`src/rtl/sa_feeder_pkg.sv`:
```
// Shared definitions for the systolic-array input feeder: FSM encoding and
// the flush-length helper.
package sa_feeder_pkg;

    typedef enum logic [2:0] {
        ST_IDLE   = 3'd0,
        ST_CLEAR  = 3'd1,
        ST_STREAM = 3'd2,
        ST_FLUSH  = 3'd3,
        ST_DONE   = 3'd4
    } state_e;

    // Zero-padding cycles after the last vector: N-1 skew cycles, N-1 hops
    // across the grid, the PE latency, and the output register.
    function automatic int flush_cycles(input int n, input int pe_lat);
        return 2 * n - 1 + pe_lat;
    endfunction

endpackage

```
`src/rtl/sa_feeder_skew_line.sv`:
```
// Fixed-depth delay line for one operand lane. DEPTH = 0 is a wire.
module skew_line #(
    parameter int DEPTH = 1,
    parameter int WIDTH = 8
) (
    input  logic             clk_i,
    input  logic             rst_i,
    input  logic             clr_i,
    input  logic [WIDTH-1:0] d_i,
    output logic [WIDTH-1:0] q_o
);

    generate
        if (DEPTH == 0) begin : g_pass
            // Lane 0 has no skew; only the feeder's output register delays it.
            logic unused_ok;
            assign unused_ok = ^{clk_i, rst_i, clr_i};
            assign q_o       = d_i;
        end else begin : g_shift
            logic [DEPTH-1:0][WIDTH-1:0] sr_q;

            // Shift one stage per cycle; clear drops any in-flight operands.
            always_ff @(posedge clk_i) begin
                if (rst_i || clr_i) begin
                    sr_q <= '0;
                end else begin
                    sr_q[0] <= d_i;
                    for (int i = 1; i < DEPTH; i++) begin
                        sr_q[i] <= sr_q[i-1];
                    end
                end
            end

            assign q_o = sr_q[DEPTH-1];
        end
    endgenerate

endmodule

```
`src/rtl/sa_feeder.sv`:
```
// Input sequencer for an N x N output-stationary systolic array: accepts
// A-column / B-row vectors, applies the diagonal skew, clears the PEs before
// a job and pads zeros until the last product has landed, then pulses done.
module sa_feeder
    import sa_feeder_pkg::*;
#(
    parameter int N      = 8,
    parameter int WIDTH  = 8,
    parameter int KW     = 16,
    parameter int PE_LAT = 1
) (
    input  logic               CLK,
    input  logic               RST,
    input  logic               start,
    input  logic [KW-1:0]      k_len,
    input  logic               in_valid,
    output logic               in_ready,
    input  logic [WIDTH*N-1:0] in_a,
    input  logic [WIDTH*N-1:0] in_b,
    output logic [WIDTH*N-1:0] AA,
    output logic [WIDTH*N-1:0] BB,
    output logic               pe_rst,
    output logic               busy,
    output logic               done
);

    localparam int F  = flush_cycles(N, PE_LAT);
    localparam int FW = $clog2(F + 1);

    state_e             state_q;
    logic [KW-1:0]      cnt_q;
    logic [FW-1:0]      fcnt_q;
    logic               in_ready_q;
    logic               pe_rst_q;
    logic               busy_q;
    logic               done_q;
    logic [WIDTH*N-1:0] aa_q;
    logic [WIDTH*N-1:0] bb_q;

    logic               xfer;
    logic               clr;
    logic [WIDTH*N-1:0] a_in;
    logic [WIDTH*N-1:0] b_in;
    logic [WIDTH*N-1:0] a_sk;
    logic [WIDTH*N-1:0] b_sk;

    // Non-transfer cycles inject a zero vector so every lane still advances
    // and the diagonal alignment is preserved.
    assign xfer = (state_q == ST_STREAM) && in_ready_q && in_valid;
    assign clr  = (state_q == ST_CLEAR);
    assign a_in = xfer ? in_a : '0;
    assign b_in = xfer ? in_b : '0;

    genvar z;
    generate
        for (z = 0; z < N; z++) begin : g_lane
            skew_line #(.DEPTH(z), .WIDTH(WIDTH)) u_skew_a (
                .clk_i (CLK),
                .rst_i (RST),
                .clr_i (clr),
                .d_i   (a_in[z*WIDTH +: WIDTH]),
                .q_o   (a_sk[z*WIDTH +: WIDTH])
            );
            skew_line #(.DEPTH(z), .WIDTH(WIDTH)) u_skew_b (
                .clk_i (CLK),
                .rst_i (RST),
                .clr_i (clr),
                .d_i   (b_in[z*WIDTH +: WIDTH]),
                .q_o   (b_sk[z*WIDTH +: WIDTH])
            );
        end
    endgenerate

    // Common output register after the skew lines (lane z latency = z + 1).
    always_ff @(posedge CLK) begin
        if (RST) begin
            aa_q <= '0;
            bb_q <= '0;
        end else begin
            aa_q <= a_sk;
            bb_q <= b_sk;
        end
    end

    // Job sequencer; all control outputs are registered alongside the state.
    always_ff @(posedge CLK) begin
        if (RST) begin
            state_q    <= ST_IDLE;
            cnt_q      <= '0;
            fcnt_q     <= '0;
            in_ready_q <= 1'b0;
            pe_rst_q   <= 1'b1;
            busy_q     <= 1'b0;
            done_q     <= 1'b0;
        end else begin
            case (state_q)
                ST_IDLE: begin
                    pe_rst_q   <= 1'b0;
                    in_ready_q <= 1'b0;
                    busy_q     <= 1'b0;
                    done_q     <= 1'b0;
                    if (start) begin
                        cnt_q    <= k_len;
                        pe_rst_q <= 1'b1;
                        busy_q   <= 1'b1;
                        state_q  <= ST_CLEAR;
                    end
                end
                ST_CLEAR: begin
                    pe_rst_q <= 1'b0;
                    fcnt_q   <= '0;
                    if (cnt_q == '0) begin
                        state_q <= ST_FLUSH;
                    end else begin
                        in_ready_q <= 1'b1;
                        state_q    <= ST_STREAM;
                    end
                end
                ST_STREAM: begin
                    // cnt_q is at least 1 here, so the decrement cannot wrap.
                    if (xfer) begin
                        cnt_q <= cnt_q - KW'(1);
                        if (cnt_q == KW'(1)) begin
                            in_ready_q <= 1'b0;
                            state_q    <= ST_FLUSH;
                        end
                    end
                end
                ST_FLUSH: begin
                    if (fcnt_q == FW'(F - 1)) begin
                        done_q  <= 1'b1;
                        state_q <= ST_DONE;
                    end else begin
                        fcnt_q <= fcnt_q + FW'(1);
                    end
                end
                ST_DONE: begin
                    done_q  <= 1'b0;
                    busy_q  <= 1'b0;
                    state_q <= ST_IDLE;
                end
                default: begin
                    in_ready_q <= 1'b0;
                    done_q     <= 1'b0;
                    busy_q     <= 1'b0;
                    state_q    <= ST_IDLE;
                end
            endcase
        end
    end

    assign AA       = aa_q;
    assign BB       = bb_q;
    assign in_ready = in_ready_q;
    assign pe_rst   = pe_rst_q;
    assign busy     = busy_q;
    assign done     = done_q;

endmodule

```
`config.mk`:
```
export PLATFORM = ihp-sg13g2
export DESIGN_NAME = sa_feeder
export DESIGN_NICKNAME = d
export VERILOG_FILES = /design/src/rtl/sa_feeder_pkg.sv /design/src/rtl/sa_feeder_skew_line.sv /design/src/rtl/sa_feeder.sv
export SDC_FILE = /design/constraint.sdc
export NUM_CORES = 1
export LEC_CHECK = 0
export ABC_AREA = 1
export BUFFER_PORTS_ARGS = -buffer_cell sg13g2_buf_2
export CORE_MARGIN = 20
export CORE_UTILIZATION = 45
export CTS_BUF_LIST = sg13g2_buf_16
export DETAILED_ROUTE_END_ITERATION = 10
export PLACE_DENSITY = 0.68
export SYNTH_ARGS = -nofsm -noshare
export SYNTH_HDL_FRONTEND = slang
export SYNTH_SLANG_ARGS = --single-unit
```
`constraint.sdc`:
```
create_clock -name CLK -period 2.1 [get_ports CLK]
set_clock_uncertainty 0.2 [all_clocks]
set_input_delay 0.42 -clock CLK [delete_from_list [all_inputs] [get_ports CLK]]
set_output_delay 0.42 -clock CLK [all_outputs]
set_load 0.02 [all_outputs]
```
==> results of run 1 <==
## worst paths after layout
path,slack [ns],end,depth (start not counted),start
max reg2reg,0.53,g_lane[3].u_skew_b.g_shift.sr_q[0],7,state_q[2]
min,0.05,g_lane[7].u_skew_a.g_shift.sr_q[35],1,g_lane[7].u_skew_a.g_shift.sr_q[27]
min reg2reg,0.05,g_lane[7].u_skew_a.g_shift.sr_q[35],1,g_lane[7].u_skew_a.g_shift.sr_q[27]
max,0.53,g_lane[3].u_skew_b.g_shift.sr_q[0],7,state_q[2]
## sequential cells by signal, indices dropped and copies added, names as in the netlist
register                      cells
AA                               64
g_lane.u_skew_b.g_shift.sr_q    168
busy                              1
cnt_q                            16
g_lane.u_skew_a.g_shift.sr_q    168
state_q                           3
BB                               64
g_lane.u_skew_a.q_o              56
in_ready                          1
g_lane.u_skew_b.q_o              56
done                              1
fcnt_q                            5
pe_rst                            1
## cell type report
class | instances | area [um^2] | area share, %
Sequential cell | 604 | 29600 | 59.8
Tie cell | 604 | 4380 | 8.86
Clock buffer | 97 | 4400 | 8.89
Inverter | 24 | 140 | 0.282
Clock inverter | 1 | 10.9 | 0.0220
Multi-Input combinational cell | 745 | 6710 | 13.6
Timing Repair Buffer | 448 | 4250 | 8.58
## where the power goes
group	internal [uW]	switching, uW	total [uW]
logic	471	844	1310
clock network	6700	3210	9910
registers	15800	74.3	15900
## cells by family (layout without fill, tap and decap cells)
kind of cell	Yosys count	after routing	share of synthesized area [%]
AOI/OAI and AO/OA	66	66	1.66
and+or+nand+nor	678	678	16.3
DFF	604	604	79.6
other	1	604	0.0195
xor gates and xnor gates	1	1	0.0390
buffers and inverters	97	570	2.38
## Yosys cell counts, types with 4 or more instances
| cell | n |
|---|---|
| o21ai_1 | 27 |
| dfrbpq_1 | 604 |
| a21o_1 | 5 |
| nand2_2 | 4 |
| buf_4 | 18 |
| a21oi_1 | 34 |
| nand3_1 | 13 |
| nor2_1 | 26 |
| buf_2 | 28 |
| buf_1 | 25 |
| nor3_1 | 7 |
| inv_1 | 21 |
| nor2b_1 | 579 |
| nand2b_1 | 9 |
| nand2_1 | 33 |
## routing by layer
metal,up-vias,GRT usage [%],part of all wire (%)
Metal2,4228,17.2,60
Metal5,-,0,0
Metal1,6533,-,-
Metal3,67,9.24,39
Metal4,0,0.0119,0.69
## layout by cell type, fill, tap and decap left out, types with 26 or more instances in the layout
master	netlist	routed
buf_1	25	112
dfrbpq_1	604	604
buf_16	0	97
buf_2	28	282
a21oi_1	34	34
tiehi	1	604
nor2_1	26	26
nand2_1	33	33
dlygate4sd3_1	0	51
nor2b_1	579	579
o21ai_1	27	27
## per-stage QoR
stage	power, uW	cells	setup WS, ns	instance area, um^2	hold slack (ns)
floorplan	16900	2050	0.825	41600	0.0460
global placement	17200	2374	0.398	44200	0.0466
detailed placement	17300	2374	0.371	44200	0.0478
CTS	27300	2507	0.444	49200	0.000315
global route	27900	2523	0.339	49500	0.0000540
finish	27100	2523	0.528	49500	0.0507
==> flow_summary.yaml, run 1 <==
route:
  wl_metal2_um: 31700
  wire_per_inst_um: 20.8
  wl_um: 52500
  num_vias: 10800
  ant_nets: 0
  first_pass_iters: 4
  drc: 0
  drt-vias-per-instance: 4.29
  wl_metal4_um: 360
  drt_iter0_drc: 418
  route.metal3.wl_um: 20400
synth:
  seq_area_frac_synth_pct: 79.6
  synth_top_area_share_pct: 79.6
  synth_area_per_cell_um2: 25.7
  ys_seq_elements: 604
  ys_top_cells_by_area: "dfrbpq_1, nor2b_1, a21oi_1"
  ys_warn_count: 1
  netlist_instances: 1447
  synthesis.area_um2: 37200
  synth-main-ff-cell: "dfrbpq_1"
  synth_cell_type_count: 25
  synth_top_area_cell: "dfrbpq_1"
floorplan:
  rows: 75
  ios: 280
  die_x_um: 327
  initial_core_util_pct: 45.7
  coreArea_um2: 81400
  die_h_um: 327
  taps: 0
  die-area_um2: 107000
timing:
  min_period_over_period_pct: 74.9
  worst-slew-pin-transition_ns: 0.213
  finalCriticalPeriod_ns: 1.57
  rsz0062_at_grt: "no"
  fmax_mhz: 636
  tns_ns: 0
  setup_viol: 0
  slew_headroom_pct: 91.5
  drv_fanout: 1
  slew_viol_final: 0
  report.final.hold_viol_count: 0
setup_path:
  cp_slowest_cell: "dfrbpq_1"
  worstPathMaxFanout: 8
  end_kind: "register"
  crit_top_cell: "buf_1"
  startpoint_type: "register"
  critPathArrivalTime_ns: 1.56
  path_cells: "nor3_2 > nand2_2 > nand2b_1 > buf_4 > buf_1 > buf_1 > nor2b_1"
  path_buf_inv: 3
  required_ns: 2.09
  path_class: "reg2reg"
  crit_family: "simple AND/OR/NAND/NOR gates"
  critPathMaxStageDelay_ns: 0.25
placed_design:
  hpwl_um: 39500
  io_buffers: 279
  place.gp.congestion: 0.544
clock_tree:
  cts_buffers: 93
  postCtsSetupBuffers: 0
  clockBufferDepth: 3
  h-tree-depth: 4
  clock_latency_ns: 0.32
  clock_tree.root_cell: "buf_16"
  hold_buffers: 35
  clock_sinks: 604
  cts_tree: "done"
  cts_resized: 0
  path_clk_slew_ns: 0.02
global_route:
  grt.overflow.total: 0
  grt_pass1_wl_um: 80600
  grt_max_degree: 17
  antenna_found_initial: 0
  grt_pass1_vias: 11600
  grt_usage_pct: 6.40
run:
  maxCapViolations: 0
power:
  leakage_uw: 2.33
  ir_drop_mv: 8.66
  power_density_nw_per_um2: 548
min_path:
  hp-class: "reg2reg"
status:
  violations: "fanout limit"
  run_status: "complete, but fails checks"
final_layout:
  synthToLayoutAreaGrowth_pct: 33.0
  antenna_cells: 0
  post-route-util_pct: 60.8
  layout-drive-gt1-share_pct: 15.7
  fill_cells: 3884
  fin_nets: 2668
No activity file was read; power rests on OpenSTA's default activity.
==> inputs of run 2 (changes only) <==
==> constraint.sdc (replaced) <==
create_clock -name CLK -period 1.6 [get_ports CLK]
set_clock_uncertainty 0.2 [all_clocks]
set_input_delay 0.32 -clock CLK [delete_from_list [all_inputs] [get_ports CLK]]
set_output_delay 0.32 -clock CLK [all_outputs]
set_load 0.02 [all_outputs]
==> flow_summary.yaml, run 2 (same netlist as run 1, synthesis figures left out) <==
floorplan:
  die_x_um: 327
  rows: 75
  die-area_um2: 107000
  ios: 280
  coreArea_um2: 81400
  taps: 0
  die_h_um: 327
  initial_core_util_pct: 45.7
route:
  first_pass_iters: 4
  drt_iter0_drc: 397
  wl_um: 55000
  drt-vias-per-instance: 4.28
  num_vias: 11200
  route.metal3.wl_um: 21300
  ant_nets: 0
  wire_per_inst_um: 20.9
  drc: 0
  wl_metal4_um: 325
  wl_metal2_um: 33400
clock_tree:
  clock_sinks: 604
  clock_tree.root_cell: "buf_16"
  clock_latency_ns: 0.32
  cts_tree: "done"
  path_clk_slew_ns: 0.02
  cts_buffers: 93
  clockBufferDepth: 3
  h-tree-depth: 4
setup_path:
  required_ns: 1.59
  reg2reg_slack_ns: 0.14
  r2r-start: "state_q[2]"
  r2r_end: "g_lane[4].u_skew_b.g_shift.sr_q[20]"
  crit_path_start: "start"
  worstPathMaxFanout: 7
  end_kind: "register"
  rr_worst_depth: 8
  startpoint_type: "input port"
  critPathArrivalTime_ns: 1.50
  cp-endpoint: "cnt_q[12]"
  path_class: "in2reg"
global_route:
  grt_max_degree: 17
  grt_usage_pct: 6.67
  antenna_found_initial: 0
  grt.overflow.total: 0
  grt_pass1_wl_um: 84200
  grt_pass1_vias: 12100
min_path:
  hp-class: "reg2reg"
timing:
  report.final.hold_viol_count: 0
  fmax_mhz: 661
  tns_ns: 0
  drv_fanout: 1
  slew_viol_final: 0
  setup_viol: 0
  worst-slew-pin-transition_ns: 0.208
  finalCriticalPeriod_ns: 1.51
  min_period_over_period_pct: 94.6
  slew_headroom_pct: 91.7
final_layout:
  antenna_cells: 0
  fin_nets: 2773
  fill_cells: 3713
  mostFrequentLayoutCells: "dfrbpq_1, tiehi, nor2b_1, buf_2, dlygate4sd3_1"
  synthToLayoutAreaGrowth_pct: 37.5
  layout-drive-gt1-share_pct: 16.1
  multi_input_area_um2: 6710
  regArea_um2: 29600
  reg.largest.list: "g_lane.u_skew_a.g_shift.sr_q (168), g_lane.u_skew_b.g_shift.sr_q (168)"
  final_area_um2: 51100
placed_design:
  place.gp.congestion: 0.544
  io_buffers: 279
  placed_area_um2: 44500
  hpwl_um: 40000
run:
  maxCapViolations: 0
power:
  leakage_uw: 2.28
  ir_drop_mv: 11.3
  power_density_nw_per_um2: 701
status:
  violations: "fanout limit"
  run_status: "complete, but fails checks"
-- run 2: changes by cell type in the layout (fill, tap and decap cells not counted) --
cell	change
buf_2	+18
buf_4	+7
buf_1	-8
dlygate4sd3_1	+86
buf_8	+2
-- run 2: through the flow --
step | power [uW] | setup slack [ns] | utilization [%] | cells | hold slack (ns)
after CTS | 36000 | 0.0249 | 62.8 | 2626 | 0.0179
after floorplan | 22200 | 0.420 | - | 2050 | 0.0460
after global placement | 22700 | 0.0527 | 54.6 | 2390 | 0.0473
after global routing | 36900 | -0.00259 | 62.8 | 2628 | 0.0307
final | 35900 | 0.0862 | 62.8 | 2628 | 0.0516
after detailed placement | 22700 | -0.0498 | 54.6 | 2391 | 0.0471
-- run 2: worst min path at each step --
stage / from / to / cells after the start
final: g_lane[3].u_skew_b.g_shift.sr_q[2] / g_lane[3].u_skew_b.g_shift.sr_q[10] / 1
after global routing: k_len[15] / cnt_q[15] / 5
after CTS: k_len[15] / cnt_q[15] / 5
after detailed placement: g_lane[7].u_skew_b.g_shift.sr_q[41] / g_lane[7].u_skew_b.q_o[1] / 1
after global placement: g_lane[2].u_skew_b.g_shift.sr_q[3] / g_lane[2].u_skew_b.q_o[3] / 1
after floorplan: g_lane[6].u_skew_a.g_shift.sr_q[9] / g_lane[6].u_skew_a.g_shift.sr_q[17] / 1
-- run 2: power breakdown --
group / total [uW] / switching, uW / internal, uW
logic: 1970 / 1170 / 808
registers: 20900 / 97.9 / 20800
clock network: 13000 / 4230 / 8800
-- run 2: cell type report --
class,count,area share (%)
sequential,604,57.9
inverter,24,0.273
timing repair buffer,553,11.5
tie,604,8.57
multi-input combinational,745,13.1
clock inverter,1,0.0213
clock buffer,97,8.60
-- run 2: layer usage --
metal	up-vias	GRT usage [%]	part of all wire, %
Metal4	0	0.0198	0.59
Metal5	-	0	0
Metal1	6750	-	-
Metal2	4432	18.0	61
Metal3	60	9.54	39
-- run 2: worst max-delay path: stages --
cell	delay [ns]
dlygate4sd3_1	0.35
buf_2	0.08
nand3_1	0.13
nand2_1	0.13
buf_1	0.18
o21ai_1	0.11
a21o_1	0.13
a21oi_1	0.06
-- run 2: what timing repair did --
item | 4_1_cts | 5_1_grt
setup buffers | 0 | 2
gates resized for setup | 1 | 8
endpoints found under the hold margin | 138 | 0
hold buffers | 137 | 0
setup endpoints to repair | 53 | 79
==> inputs of run 3 (changes only) <==
==> constraint.sdc (replaced) <==
create_clock -name CLK -period 1.8 [get_ports CLK]
set_clock_uncertainty 0.2 [all_clocks]
set_input_delay 0.36 -clock CLK [delete_from_list [all_inputs] [get_ports CLK]]
set_output_delay 0.36 -clock CLK [all_outputs]
set_load 0.02 [all_outputs]
==> flow_summary.yaml, run 3 (same netlist as run 1, synthesis figures left out) <==
final_layout:
  antenna_cells: 0
  mostFrequentLayoutCells: "dfrbpq_1, tiehi, nor2b_1, buf_2, dlygate4sd3_1"
  regArea_um2: 29600
  layout-drive-gt1-share_pct: 15.4
  fin_nets: 2754
  fill_cells: 3745
  final_area_um2: 50800
  synthToLayoutAreaGrowth_pct: 36.7
  post-route-util_pct: 62.5
  reg.largest.list: "g_lane.u_skew_a.g_shift.sr_q (168), g_lane.u_skew_b.g_shift.sr_q (168)"
  multi_input_area_um2: 6710
timing:
  hold_ws_ns: 0.0504
  min_period_over_period_pct: 86.9
  finalCriticalPeriod_ns: 1.56
  setup_viol: 0
  slew_viol_final: 0
  report.final.hold_viol_count: 0
  slew_headroom_pct: 90.8
  tns_ns: 0
  fmax_mhz: 640
  drv_fanout: 1
  worst-slew-pin-transition_ns: 0.230
  rsz0062_at_grt: "no"
route:
  drt_iter0_drc: 384
  drt-vias-per-instance: 4.33
  first_pass_iters: 4
  wl_um: 54800
  num_vias: 11300
  drc: 0
  wire_per_inst_um: 21.0
  ant_nets: 0
global_route:
  grt.overflow.total: 0
  antenna_found_initial: 0
  grt_usage_pct: 6.65
  grt_pass1_wl_um: 84100
  grt_pass1_vias: 12000
  grt_max_degree: 17
floorplan:
  taps: 0
  die_h_um: 327
  ios: 280
  initial_core_util_pct: 45.7
  rows: 75
  coreArea_um2: 81400
  die-area_um2: 107000
  die_x_um: 327
power:
  leakage_uw: 2.29
  ir_drop_mv: 16.2
  power_density_nw_per_um2: 625
clock_tree:
  clock_latency_ns: 0.32
  clock_tree.root_cell: "buf_16"
  cts_tree: "done"
  h-tree-depth: 4
  clockBufferDepth: 3
  postCtsSetupBuffers: 0
  cts_resized: 0
  clock_sinks: 604
  path_clk_slew_ns: 0.02
  cts_buffers: 93
placed_design:
  io_buffers: 279
  place.gp.congestion: 0.546
  hpwl_um: 39900
  placed_area_um2: 44300
min_path:
  hp-class: "reg2reg"
setup_path:
  required_ns: 1.79
  path_class: "reg2reg"
  startpoint_type: "register"
  critPathArrivalTime_ns: 1.56
  worstPathMaxFanout: 8
  end_kind: "register"
status:
  violations: "fanout limit"
  run_status: "complete, but fails checks"
run:
  maxCapViolations: 0
run 3: changes by cell type in the layout (fill, tap and decap cells not counted), sizes merged:
cell / delta
dlygate4sd3: -8
buf: -11
run 3: worst max-delay path, stage by stage (launching register included):
cell and delay (ns):
dfrbpq_1 0.25, nor3_2 0.20, buf_1 0.20, buf_2 0.14, buf_1 0.18, o21ai_1 0.10
a21o_1 0.12, a21oi_1 0.06
run 3: metrics by stage:
step | cells | setup slack [ns] | total power [uW]
final | 2609 | 0.236 | 31800
after global routing | 2609 | 0.126 | 32700
after CTS | 2609 | 0.253 | 32000
after detailed placement | 2382 | 0.191 | 20200
after global placement | 2382 | 0.227 | 20100
after floorplan | 2050 | 0.585 | 19700
run 3: final timing paths:
check                                                          from                                   to  slack [ns]  cells past startpoint
worst min-delay path            g_lane[5].u_skew_a.g_shift.sr_q[18]  g_lane[5].u_skew_a.g_shift.sr_q[26]        0.05                      1
worst max register to register                           state_q[2]                             cnt_q[8]        0.24                      7
worst max-delay path                                     state_q[2]                             cnt_q[8]        0.24                      7
worst min register to register  g_lane[5].u_skew_a.g_shift.sr_q[18]  g_lane[5].u_skew_a.g_shift.sr_q[26]        0.05                      1
run 3: layout make-up:
cell class	count	area share, %
repair buffers	534	11.0
tie cells	604	8.62
flip-flops and latches	604	58.2
clock buffers	97	8.66
inverters	24	0.275
multi-input cells	745	13.2
clock inverters	1	0.0214
run 3: power breakdown:
part	switching (uW)	internal, uW
logic	1040	657
registers	89.9	18500
clock network	3730	7820
total	4860	26900
run 3: timing repair:
action | in CTS | in global routing
setup endpoints to repair | 0 | 0
hold buffers | 129 | 0
endpoints found under the hold margin | 129 | 0
run 3: metal layers:
| metal | vias up | GRT usage [%] | wire, um |
|---|---|---|---|
| Metal1 | 6708 | - | - |
| Metal2 | 4467 | 18.2 | 33500 |
| Metal3 | 115 | 9.26 | 20600 |
| Metal4 | 0 | 0.0754 | 624 |
| Metal5 | - | 0 | 0 |
